This run uses the ASAP7 PDK with modified .lib files. The gates' delay, capacitance and power values were changed, so the results differ from those of the original ASAP7. The other PDK files (.lef, .gds, wire RC) are unchanged.

===== config.mk =====
export PLATFORM = asap7
export DESIGN_NAME = uart_fifo_transmitter
export DESIGN_NICKNAME = d
export VERILOG_FILES = /design/src/rtl/uart_fifo_transmitter.sv
export SDC_FILE = /design/constraint.sdc
export NUM_CORES = 1
export LEC_CHECK = 0
export BUFFER_PORTS_ARGS = -buffer_cell BUFx2_ASAP7_75t_R
export CAP_MARGIN = 20
export CORE_MARGIN = 1
export CORE_UTILIZATION = 32
export CORNER = TC
export CTS_CLUSTER_DIAMETER = 40
export DETAILED_ROUTE_END_ITERATION = 10
export SLEW_MARGIN = 20
export SYNTH_ARGS = -nofsm -noshare
export SYNTH_HDL_FRONTEND = slang
export SYNTH_SLANG_ARGS = --single-unit
export TC_NLDM_LIB_FILES = /design/modified/asap7sc7p5t_AO_RVT_TT_nldm_211120.lib /design/modified/asap7sc7p5t_INVBUF_RVT_TT_nldm_220122.lib /design/modified/asap7sc7p5t_OA_RVT_TT_nldm_211120.lib /design/modified/asap7sc7p5t_SIMPLE_RVT_TT_nldm_211120.lib /design/modified/asap7sc7p5t_SEQ_RVT_TT_nldm_220123.lib

===== constraint.sdc =====
# times in ps, capacitances in fF
create_clock -name i_clk -period 431 [get_ports i_clk]
set_input_delay 86.2 -clock i_clk [delete_from_list [all_inputs] [get_ports i_clk]]
set_output_delay 86.2 -clock i_clk [all_outputs]
set_load 1 [all_outputs]

===== src/rtl/uart_fifo_transmitter.sv =====
// uart_fifo_transmitter: UART TX that pops words from a FWFT FIFO and serialises them at 16x oversample.
// Optional even parity bit enabled by defining UART_TX_PARITY_EN.
module uart_fifo_transmitter #(
  parameter int DBIT    = 8,
  parameter int SB_TICK = 16,
  parameter int DVSR    = 326
) (
  input  logic            i_clk,
  input  logic            i_reset,
  input  logic            i_fifo_empty,
  input  logic [DBIT-1:0] i_fifo_data,
  output logic            o_fifo_rd,
  output logic            o_tx,
  output logic            o_tx_busy,
  output logic            o_tx_done_tick
);
  localparam int CW = DVSR > 1 ? $clog2(DVSR) : 1;
  localparam int TW = SB_TICK > 16 ? $clog2(SB_TICK) : 4;
  localparam int NW = DBIT > 1 ? $clog2(DBIT) : 1;
  typedef enum logic [2:0] {
    IDLE,
    START,
    DATA,
`ifdef UART_TX_PARITY_EN
    PARITY,
`endif
    STOP
  } state_t;
  state_t state, state_n;
  logic [CW-1:0] cnt, cnt_n;
  logic [TW-1:0] s, s_n;
  logic [NW-1:0] n, n_n;
  logic [DBIT-1:0] b, b_n;
  logic tx, tx_n, rd, done, tick;
  assign tick = state != IDLE && cnt == CW'(DVSR - 1);
  assign cnt_n = (state == IDLE || tick) ? '0 : cnt + 1'b1;
  always_ff @(posedge i_clk) begin
    if (i_reset) begin
      state <= IDLE;
      cnt   <= '0;
      s     <= '0;
      n     <= '0;
      b     <= '0;
      tx    <= 1'b1;
    end else begin
      state <= state_n;
      cnt   <= cnt_n;
      s     <= s_n;
      n     <= n_n;
      b     <= b_n;
      tx    <= tx_n;
    end
  end
  // The word rotates rather than shifts, so after DBIT bits it is whole again for parity.
  always_comb begin
    state_n = state;
    s_n     = s;
    n_n     = n;
    b_n     = b;
    tx_n    = tx;
    rd      = 1'b0;
    done    = 1'b0;
    case (state)
      IDLE:
        if (!i_fifo_empty) begin
          b_n     = i_fifo_data;
          rd      = 1'b1;
          tx_n    = 1'b0;
          state_n = START;
        end
      START:
        if (tick) begin
          s_n = s + 1'b1;
          if (s == TW'(15)) begin
            s_n     = '0;
            tx_n    = b[0];
            state_n = DATA;
          end
        end
      DATA:
        if (tick) begin
          s_n = s + 1'b1;
          if (s == TW'(15)) begin
            s_n  = '0;
            b_n  = {b[0], b[DBIT-1:1]};
            tx_n = b_n[0];
            n_n  = n + 1'b1;
            if (n == NW'(DBIT - 1)) begin
              n_n     = '0;
`ifdef UART_TX_PARITY_EN
              tx_n    = ^b;
              state_n = PARITY;
`else
              tx_n    = 1'b1;
              state_n = STOP;
`endif
            end
          end
        end
`ifdef UART_TX_PARITY_EN
      PARITY:
        if (tick) begin
          s_n = s + 1'b1;
          if (s == TW'(15)) begin
            s_n     = '0;
            tx_n    = 1'b1;
            state_n = STOP;
          end
        end
`endif
      STOP:
        if (tick) begin
          s_n = s + 1'b1;
          if (s == TW'(SB_TICK - 1)) begin
            s_n     = '0;
            done    = 1'b1;
            state_n = IDLE;
          end
        end
      default: state_n = IDLE;
    endcase
  end
  assign o_fifo_rd      = rd & ~i_reset;
  assign o_tx_done_tick = done & ~i_reset;
  assign o_tx           = tx;
  assign o_tx_busy      = state != IDLE;
endmodule


===== asap7_excerpts/config.mk =====
# Excerpt of asap7/config.mk
# A value set with ?= is a default, which the design's own settings replace.
export DONT_USE_CELLS          = *x1p*_ASAP7* *xp*_ASAP7*
export DONT_USE_CELLS          += SDF* ICG*
export PLACE_DENSITY ?= 0.60
export MIN_ROUTING_LAYER       ?= M2
export MIN_CLK_ROUTING_LAYER   ?= M4
export MAX_ROUTING_LAYER       ?= M7

===== asap7_excerpts/tech.lef =====
# Excerpt of asap7/lef/asap7_tech_1x_201209.lef
LAYER M1
  TYPE ROUTING ;
  DIRECTION VERTICAL ;
  PITCH 0.036 ;
  WIDTH 0.018 ;
END M1
LAYER M2
  TYPE ROUTING ;
  DIRECTION HORIZONTAL ;
  WIDTH 0.018 ;
  PITCH 0.045 0.036 ;
END M2
LAYER M3
  TYPE ROUTING ;
  DIRECTION VERTICAL ;
  PITCH 0.036 ;
  WIDTH 0.018 ;
END M3
LAYER M4
  TYPE ROUTING ;
  DIRECTION HORIZONTAL ;
  PITCH 0.048 ;
  WIDTH 0.024 ;
END M4
LAYER M5
  TYPE ROUTING ;
  DIRECTION VERTICAL ;
  PITCH 0.048 ;
  WIDTH 0.024 ;
END M5
LAYER M6
  TYPE ROUTING ;
  DIRECTION HORIZONTAL ;
  PITCH 0.064 ;
  WIDTH 0.032 ;
END M6
LAYER M7
  TYPE ROUTING ;
  DIRECTION VERTICAL ;
  PITCH 0.064 ;
  WIDTH 0.032 ;
  TYPE ROUTING ;
  DIRECTION VERTICAL ;
END M7
# Excerpt of asap7/lef/asap7sc7p5t_28_R_1x_220121a.lef
SITE asap7sc7p5t
  CLASS CORE ;
  SIZE 0.054 BY 0.270 ;
END asap7sc7p5t

===== asap7_excerpts/setRC.tcl =====
# Excerpt of asap7/setRC.tcl
# Resistance in kohm and capacitance in fF, per um of wire. Final timing uses extracted values instead.
set_layer_rc -layer M2 -resistance 4.62311E-02 -capacitance 1.84542E-01
set_layer_rc -layer M3 -resistance 3.63251E-02 -capacitance 1.53955E-01
set_layer_rc -layer M4 -resistance 2.03083E-02 -capacitance 1.89434E-01
set_layer_rc -layer M5 -resistance 1.93005E-02 -capacitance 1.71593E-01
set_layer_rc -layer M6 -resistance 1.18619E-02 -capacitance 1.76146E-01
set_layer_rc -layer M7 -resistance 1.25311E-02 -capacitance 1.47030E-01
set_wire_rc -signal -resistance 3.23151E-02 -capacitance 1.73323E-01
set_wire_rc -clock -resistance 5.13971E-02 -capacitance 1.44549E-01

===== asap7_excerpts/modified/cells.lib =====
/* modified .lib (not the original values) */
/* Excerpt of the modified library that the flow read. Cells: for some kinds of gate, the type with
   the most instances after synthesis. Some cells of the worst setup path after synthesis are
   included. Some of that path's arcs have their delay table, with only the index points near the
   path's slews and loads. The other tables are samples, cut to their first index points. All files
   have the units and conditions of the first. Other cells, attributes and tables are omitted. */
/* /design/modified/asap7sc7p5t_AO_RVT_TT_nldm_211120.lib (modified) */
library (asap7sc7p5t_AO_RVT_TT_nldm_211120) {
  delay_model : table_lookup;
  capacitive_load_unit (1,ff);
  leakage_power_unit : "1pW";
  time_unit : "1ps";
  voltage_unit : "1V";
  nom_voltage : 0.7;
  lu_table_template (delay_template_7x7_x1) {
    variable_1 : input_net_transition;
    variable_2 : total_output_net_capacitance;
  }
  power_lut_template (power_template_7x7_x1) {
    variable_1 : input_transition_time;
    variable_2 : total_output_net_capacitance;
  }
  cell (AOI211x1_ASAP7_75t_R) {
    area : 0.17496;
    leakage_power () {
      value : 90.7676;
    }
    pin (Y) {
      direction : output;
      function : "(!A1 * !B * !C) + (!A2 * !B * !C)";
      timing () {
        related_pin : "A1";
        timing_sense : negative_unate;
        timing_type : combinational;
        cell_rise (delay_template_7x7_x1) {
          index_1 ("5, 10");
          index_2 ("0.72, 1.44, 2.88");
          values ( \
            "13.0194, 17.1318, 25.3109", \
            "14.2963, 18.4198, 26.6135" \
          );
        }
      }
      internal_power () {
        related_pin : "C";
        when : "(!A1 * !A2 * !B)";
        rise_power (power_template_7x7_x1) {
          index_1 ("5, 10, 20");
          index_2 ("0.72, 1.44");
          values ( \
            "0.185373, 0.187806", \
            "0.18084, 0.183187", \
            "0.177087, 0.179619" \
          );
        }
      }
    }
    pin (A1) {
      direction : input;
      capacitance : 0.706363;
    }
    pin (A2) {
      direction : input;
      capacitance : 0.77835;
    }
    pin (B) {
      direction : input;
      capacitance : 0.757378;
    }
    pin (C) {
      direction : input;
      capacitance : 0.829203;
    }
  }
}
/* /design/modified/asap7sc7p5t_INVBUF_RVT_TT_nldm_220122.lib (modified) */
library (asap7sc7p5t_INVBUF_RVT_TT_nldm_211120) {
  lu_table_template (delay_template_7x7_x1) {
    variable_1 : input_net_transition;
    variable_2 : total_output_net_capacitance;
  }
  cell (BUFx2_ASAP7_75t_R) {
    area : 0.0729;
    leakage_power () {
      value : 201.91;
    }
    pin (Y) {
      direction : output;
      function : "A";
      timing () {
        related_pin : "A";
        timing_sense : positive_unate;
        timing_type : combinational;
        cell_rise (delay_template_7x7_x1) {
          index_1 ("5, 10");
          index_2 ("1.44, 2.88");
          values ( \
            "16.7963, 20.0848", \
            "18.5594, 21.7788" \
          );
        }
      }
    }
    pin (A) {
      direction : input;
      capacitance : 0.512908;
    }
  }
  cell (INVx1_ASAP7_75t_R) {
    area : 0.04374;
    leakage_power () {
      value : 108.968;
    }
    pin (Y) {
      direction : output;
      function : "!A";
      timing () {
        related_pin : "A";
        timing_sense : negative_unate;
        timing_type : combinational;
        cell_rise (delay_template_7x7_x1) {
          index_1 ("5, 10, 20");
          index_2 ("0.72, 1.44, 2.88");
          values ( \
            "6.76901, 9.64443, 15.264", \
            "8.52537, 11.3836, 16.9666", \
            "11.3613, 14.9632, 20.7413" \
          );
        }
      }
    }
    pin (A) {
      direction : input;
      capacitance : 0.551736;
    }
  }
}
/* /design/modified/asap7sc7p5t_OA_RVT_TT_nldm_211120.lib (modified) */
library (asap7sc7p5t_OA_RVT_TT_nldm_211120) {
  lu_table_template (delay_template_7x7_x1) {
    variable_1 : input_net_transition;
    variable_2 : total_output_net_capacitance;
  }
  cell (OA21x2_ASAP7_75t_R) {
    area : 0.10206;
    leakage_power () {
      value : 261.398;
    }
    pin (Y) {
      direction : output;
      function : "(A1 * B) + (A2 * B)";
      timing () {
        related_pin : "A1";
        timing_sense : positive_unate;
        timing_type : combinational;
        cell_rise (delay_template_7x7_x1) {
          index_1 ("5, 10, 20");
          index_2 ("1.44, 2.88");
          values ( \
            "19.5625, 22.9828", \
            "20.973, 24.391", \
            "24.0431, 27.4092" \
          );
        }
      }
    }
    pin (A1) {
      direction : input;
      capacitance : 0.554684;
    }
    pin (A2) {
      direction : input;
      capacitance : 0.584891;
    }
    pin (B) {
      direction : input;
      capacitance : 0.572654;
    }
  }
}
/* /design/modified/asap7sc7p5t_SIMPLE_RVT_TT_nldm_211120.lib (modified) */
library (asap7sc7p5t_SIMPLE_RVT_TT_nldm_211120) {
  lu_table_template (delay_template_7x7_x1) {
    variable_1 : input_net_transition;
    variable_2 : total_output_net_capacitance;
  }
  power_lut_template (power_template_7x7_x1) {
    variable_1 : input_transition_time;
    variable_2 : total_output_net_capacitance;
  }
  cell (AND3x1_ASAP7_75t_R) {
    area : 0.08748;
    leakage_power () {
      value : 135.018;
    }
    pin (Y) {
      direction : output;
      function : "(A * B * C)";
      timing () {
        related_pin : "C";
        timing_sense : positive_unate;
        timing_type : combinational;
        cell_rise (delay_template_7x7_x1) {
          index_1 ("5, 10, 20, 40");
          index_2 ("0.72, 1.44, 2.88, 5.76");
          values ( \
            "17.7092, 20.5582, 25.4748, 34.4462", \
            "18.4561, 21.3003, 26.2107, 35.1896", \
            "19.7872, 22.6239, 27.5225, 36.4966", \
            "21.9927, 24.899, 29.8711, 38.8886" \
          );
        }
      }
      internal_power () {
        related_pin : "C";
        rise_power (power_template_7x7_x1) {
          index_1 ("5, 10, 20");
          index_2 ("0.72, 1.44");
          values ( \
            "0.0778813, 0.0812786", \
            "0.0753203, 0.0785619", \
            "0.0715446, 0.0744857" \
          );
        }
      }
    }
    pin (A) {
      direction : input;
      capacitance : 0.748989;
    }
    pin (B) {
      direction : input;
      capacitance : 0.702329;
    }
    pin (C) {
      direction : input;
      capacitance : 0.701408;
    }
  }
  cell (AND4x1_ASAP7_75t_R) {
    area : 0.10206;
    pin (Y) {
      direction : output;
      function : "(A * B * C * D)";
      timing () {
        related_pin : "D";
        timing_sense : positive_unate;
        timing_type : combinational;
        cell_rise (delay_template_7x7_x1) {
          index_1 ("40, 80");
          index_2 ("0.72, 1.44");
          values ( \
            "26.3387, 29.5369", \
            "29.3098, 32.569" \
          );
        }
      }
    }
    pin (A) {
      direction : input;
      capacitance : 0.755167;
    }
    pin (B) {
      direction : input;
      capacitance : 0.701702;
    }
    pin (C) {
      direction : input;
      capacitance : 0.697616;
    }
    pin (D) {
      direction : input;
      capacitance : 0.721079;
    }
  }
  cell (NAND2x1_ASAP7_75t_R) {
    area : 0.08748;
    leakage_power () {
      value : 137.766;
    }
    pin (Y) {
      direction : output;
      function : "(!A) + (!B)";
      timing () {
        related_pin : "A";
        timing_sense : negative_unate;
        timing_type : combinational;
        cell_rise (delay_template_7x7_x1) {
          index_1 ("5, 10, 20");
          index_2 ("0.72, 1.44");
          values ( \
            "7.99037, 10.2728", \
            "9.31123, 11.6686", \
            "12.128, 14.441" \
          );
        }
      }
    }
    pin (A) {
      direction : input;
      capacitance : 1.0892;
    }
    pin (B) {
      direction : input;
      capacitance : 1.08936;
    }
  }
  cell (NOR2x1_ASAP7_75t_R) {
    area : 0.08748;
    leakage_power () {
      value : 142.789;
    }
    pin (Y) {
      direction : output;
      function : "(!A * !B)";
      timing () {
        related_pin : "B";
        timing_sense : negative_unate;
        timing_type : combinational;
        cell_rise (delay_template_7x7_x1) {
          index_1 ("40, 80");
          index_2 ("1.44, 2.88");
          values ( \
            "23.476, 32.0397", \
            "30.3117, 41.7459" \
          );
        }
      }
    }
    pin (A) {
      direction : input;
      capacitance : 1.09148;
    }
    pin (B) {
      direction : input;
      capacitance : 1.10873;
    }
  }
  cell (OR3x1_ASAP7_75t_R) {
    area : 0.08748;
    leakage_power () {
      value : 110.641;
    }
    pin (Y) {
      direction : output;
      function : "(A) + (B) + (C)";
      timing () {
        related_pin : "A";
        timing_sense : positive_unate;
        timing_type : combinational;
        cell_rise (delay_template_7x7_x1) {
          index_1 ("5, 10, 20");
          index_2 ("0.72, 1.44");
          values ( \
            "11.1759, 13.7466", \
            "12.5835, 15.1493", \
            "14.9985, 17.5705" \
          );
        }
      }
    }
    pin (A) {
      direction : input;
      capacitance : 0.668405;
    }
    pin (B) {
      direction : input;
      capacitance : 0.62496;
    }
    pin (C) {
      direction : input;
      capacitance : 0.625283;
    }
  }
  cell (XNOR2x2_ASAP7_75t_R) {
    area : 0.16038;
    leakage_power () {
      value : 480.17;
    }
    pin (Y) {
      direction : output;
      function : "(A * B) + (!A * !B)";
      timing () {
        related_pin : "A";
        timing_sense : positive_unate;
        timing_type : combinational;
        when : "B";
        cell_rise (delay_template_7x7_x1) {
          index_1 ("5, 10, 20");
          index_2 ("1.44, 2.88, 5.76");
          values ( \
            "14.9705, 17.4971, 21.8358", \
            "15.7599, 18.286, 22.6257", \
            "17.2968, 19.8146, 24.1381" \
          );
        }
      }
    }
    pin (A) {
      direction : input;
      capacitance : 1.17691;
    }
    pin (B) {
      direction : input;
      capacitance : 1.13782;
    }
  }
}
/* /design/modified/asap7sc7p5t_SEQ_RVT_TT_nldm_220123.lib (modified) */
library (asap7sc7p5t_SEQ_RVT_TT_nldm_220123) {
  lu_table_template (delay_template_7x7) {
    variable_1 : input_net_transition;
    variable_2 : total_output_net_capacitance;
  }
  power_lut_template (passive_power_template_7x1) {
    variable_1 : input_transition_time;
  }
  cell (DFFHQNx1_ASAP7_75t_R) {
    area : 0.2916;
    leakage_power () {
      value : 337.713;
    }
    pin (QN) {
      direction : output;
      function : "IQN";
      timing () {
        related_pin : "CLK";
        timing_sense : non_unate;
        timing_type : rising_edge;
        cell_fall (delay_template_7x7) {
          index_1 ("5, 10");
          index_2 ("1.44, 2.88, 5.76");
          values ( \
            "59.7423, 69.555, 84.218", \
            "61.7925, 71.6061, 86.2696" \
          );
        }
      }
    }
    pin (CLK) {
      direction : input;
      capacitance : 0.398778;
      internal_power () {
        when : "(!D * !QN)";
        fall_power (passive_power_template_7x1) {
          index_1 ("5, 10");
          values ( \
            "0.568099, 0.564701" \
          );
        }
      }
    }
    pin (D) {
      direction : input;
      capacitance : 0.46941;
    }
    ff (IQN,IQNN) {
      clocked_on : "CLK";
      next_state : "!D";
    }
  }
}

The following results are with the modified .lib, not the original.
== Use of the excerpt's cells after synthesis ==
Instances and area
  DFFHQNx1: number 27, area 7.873 um^2
  AND3x1: number 24, area 2.100 um^2
  INVx1: number 18, area 0.787 um^2
  OR3x1: number 14, area 1.225 um^2
  AOI211x1: number 12, area 2.100 um^2
  OA21x2: number 11, area 1.123 um^2
  NAND2x1: number 10, area 0.875 um^2
  NOR2x1: number 5, area 0.437 um^2
  BUFx2: number 5, area 0.364 um^2
  XNOR2x2: number 4, area 0.642 um^2
  AND4x1: number 2, area 0.204 um^2
  other types (12): number 29, area 3.339 um^2
  total: number 161, area 21.068 um^2

== Worst setup path after synthesis, arc by arc ==
Ideal clock, no wire load.
Launch
  path type: reg-to-output
  clock arrival at the launching flip-flop: 0.0 ps
Arcs
  DFFHQNx1: pins CLK to QN, edge in and out rise to fall, slew at the input 0.0 ps, load 2.77 fF, arc delay 66.8 ps, output arrival 66.8 ps
  NOR2x1: pins B to Y, edge in and out fall to rise, slew at the input 40.4 ps, load 2.11 fF, arc delay 27.5 ps, output arrival 94.3 ps
  AND3x1: pins C to Y, edge in and out rise to rise, slew at the input 34.4 ps, load 5.55 fF, arc delay 37.6 ps, output arrival 131.9 ps
  AND4x1: pins D to Y, edge in and out rise to rise, slew at the input 40.6 ps, load 0.70 fF, arc delay 26.3 ps, output arrival 158.2 ps
  AND3x1: pins C to Y, edge in and out rise to rise, slew at the input 11.5 ps, load 1.00 fF, arc delay 19.8 ps, output arrival 177.9 ps
At the end point
  data arrival time: 177.9 ps
  data required time: 344.8 ps
  path slack: 166.9 ps

The following results are with the modified .lib, not the original.
==> results.toml <==
[run_status]
status = "complete, no violations"

[worst_setup_path]
critPathMaxFanout = 14
path_delay_family = "buffers and inverters"
cpPeakStageDelay_ps = 84
cp.arrival_ps = 274
worstSetupEndpointType = "output port"
critical_path_class = "flop to output port"
critPathLaunchType = "flop"
cp_cell_sequence = "BUFx3 > INVx1 > AND3x1 > BUFx2"
critPathRequiredTime_ps = 345
cp_num_buf_inv = 3
cp_slowest_cell = "DFFHQNx1"

[pwr]
switchingPower_w = 0.00002935
switching_share = 0.2305
p_comb_frac = 0.105
leakagePower_nw = 27.64
irDropWorstVdd_uv = 1047
finalPower_w = 0.0001273
power_frac_seq = 0.610
powerDensity_mw_per_mm2 = 5434
internal_power_w = 0.00009795
clkPwrFrac = 0.286

[synthesis]
synth_compound_gate_area_share = 0.1910
synth_comb_area_leader = "simple AND/OR/NAND/NOR gates"
synth_top_area_frac = 0.3737
synthXorXnorAreaFrac = 0.05329
async_reset_ff_frac = 0
ys_types = 23
synth_fa_ha_area_frac = 0
synth_area_um2 = 21.07
synthFlopType = "DFFHQNx1"
synth-seq-area-share = 0.3737
synthSimpleGateAreaFrac = 0.2997
synth_cells = 161
synth.most_common_cell = "DFFHQNx1"
syn_nets = 172
ys_warn_count = 1
synth_common_cells = "27 x DFFHQNx1, 24 x AND3x1, 18 x INVx1, 14 x OR3x1, 12 x AOI211x1"
syn_area_per_cell_um2 = 0.1309
synth_area_leaders = "DFFHQNx1 37%, AND3x1 10%, AOI211x1 10%"
yosys.area.top_type = "DFFHQNx1"
synth.ff_latch_count = 27

[layout]
regArea_um2 = 7.873
nNetsFinal = 184
final_area_um2 = 23.43
multi_input_area_um2 = 11.46
syn_to_final_growth_pct = 11.21
n_fill_cell = 334
num_antenna_cells = 0
drive_gt1_frac = 0.3198
fin_util = 0.3719

[sta]
relSlewSlack = 0.6564
timing.final.crit_share = 0.8354
fin_crit_ps = 360.1
final-max-slew-violation-count = 0
clock_skew_ps = 4.771
hold_viol = 0
layout_setup_ws_ps = 70.93
tightest_slew_ps = 109.9
max_freq_mhz = 2777
fin_tns_setup_ps = 0
setup_viol = 0
rsz0062_at_grt = "false"

[die]
die_height_um = 10.11
fp-row-count = 29
fp.coreArea_um2 = 63.00
initial_core_util = 0.3344
die_x_um = 10.11
die_area_um2 = 102.3
ios = 15

[cts]
cts_tree = "built"
clock_latency_ps = 49
cts_resized = 0
clkSlewWorstSetupHoldPaths_ps = 40
numCtsBuffers = 3
holdBufCountCts = 0
root_buffer = "BUFx2"
ctsLongestPathBuffers = 2
clock_sinks = 27
post-cts-setup-buffer-count = 0
htree_levels = 1

[route]
first_iter_violations = 21
wl_m3_um = 146
firstDrtPassIters = 3
wl_um = 318
wl_m2_um = 145
vias = 1319
wl_m4_um = 19
wire_per_inst_um = 1.383
ant_nets = 0
drc = 0
routed_via_density = 5.735

[global_routing]
grt_max_degree = 16
grt_pass1_wl_um = 532
grt_usage = 0.04058
grt_pass1_vias = 1297
grt-ovfl-total = 0

[placed_design]
port_buffers = 14
dpl.hpwl_um = 229.2
dpl_cell_area_um2 = 23.01
gp_congestion = 0.5296
pre_cts_ws_ps = 124.6

[min_path]
hp-class = "input port to flop"

[run]
max-cap-violations = 0
layout make-up:
cell class              count  share of cell area
clock buffers               4             0.01805
inverters                  18             0.03360
multi-input cells         107              0.4891
flip-flops and latches     27              0.3360
well taps                  58             0.07218
repair buffers             16             0.05103
power groups by stage:
stage | Sequential [W] | Clock (W) | Combinational [W]
after CTS | 0.0000777 | 0.0000376 | 0.0000134
after global placement | 0.0000810 | 0 | 0.0000134
after floorplan | 0.0000803 | 0 | 0.0000118
after detailed placement | 0.0000810 | 0 | 0.0000134
after global routing | 0.0000779 | 0.0000389 | 0.0000142
final | 0.0000776 | 0.0000364 | 0.0000133
per-stage QoR:
stage | std cells | hold WS (ps)
6_report | 230 | 57.06
5_1_grt | 230 | 57.44
4_1_cts | 230 | 56.78
3_5_place_dp | 226 | 63.91
3_3_place_gp | 226 | 64.98
2_1_floorplan | 161 | 62.26
worst paths after layout:
path / startpoint / endpoint / slack (ps) / cells past startpoint
worst min-delay path: i_reset / b[0] / 57 / 2
worst min register to register: b[3] / b[3] / 62 / 1
worst max register to register: state[1] / b[2] / 140 / 5
worst max-delay path: state[0] / o_tx_done_tick / 71 / 4
cells by family (layout without fill, tap and decap cells):
family,Yosys count,after routing
simple gates,71,71
compound gates,29,29
flops,27,27
buf+inv,27,38
xor+xnor,7,7
flip-flops by register name, indices dropped and copies added, names as in the netlist:
register	cells
b	8
cnt	9
n	3
o_tx	1
s	4
state	2
placed cells by master (no fill, tap or decap), drive strengths merged, types with 2 or more instances in the layout:
master / instances
XOR2: 3
XNOR2: 4
AOI211: 12
AND3: 24
OR3: 14
OR2: 3
AND2: 10
INV: 18
AO21: 2
DFFHQN: 27
NAND2: 10
BUF: 20
AND4: 4
NOR2: 5
OA21: 11
layer usage:
layer  vias up  share of wire  GRT usage
M5           0          0.022   0.008876
M3          35           0.46    0.07592
M6           0              0          0
M2         702           0.46    0.09585
M7           -              0          0
M1         569              -          -
M4          13          0.060    0.01703
Power figures use the tool's default switching activity.
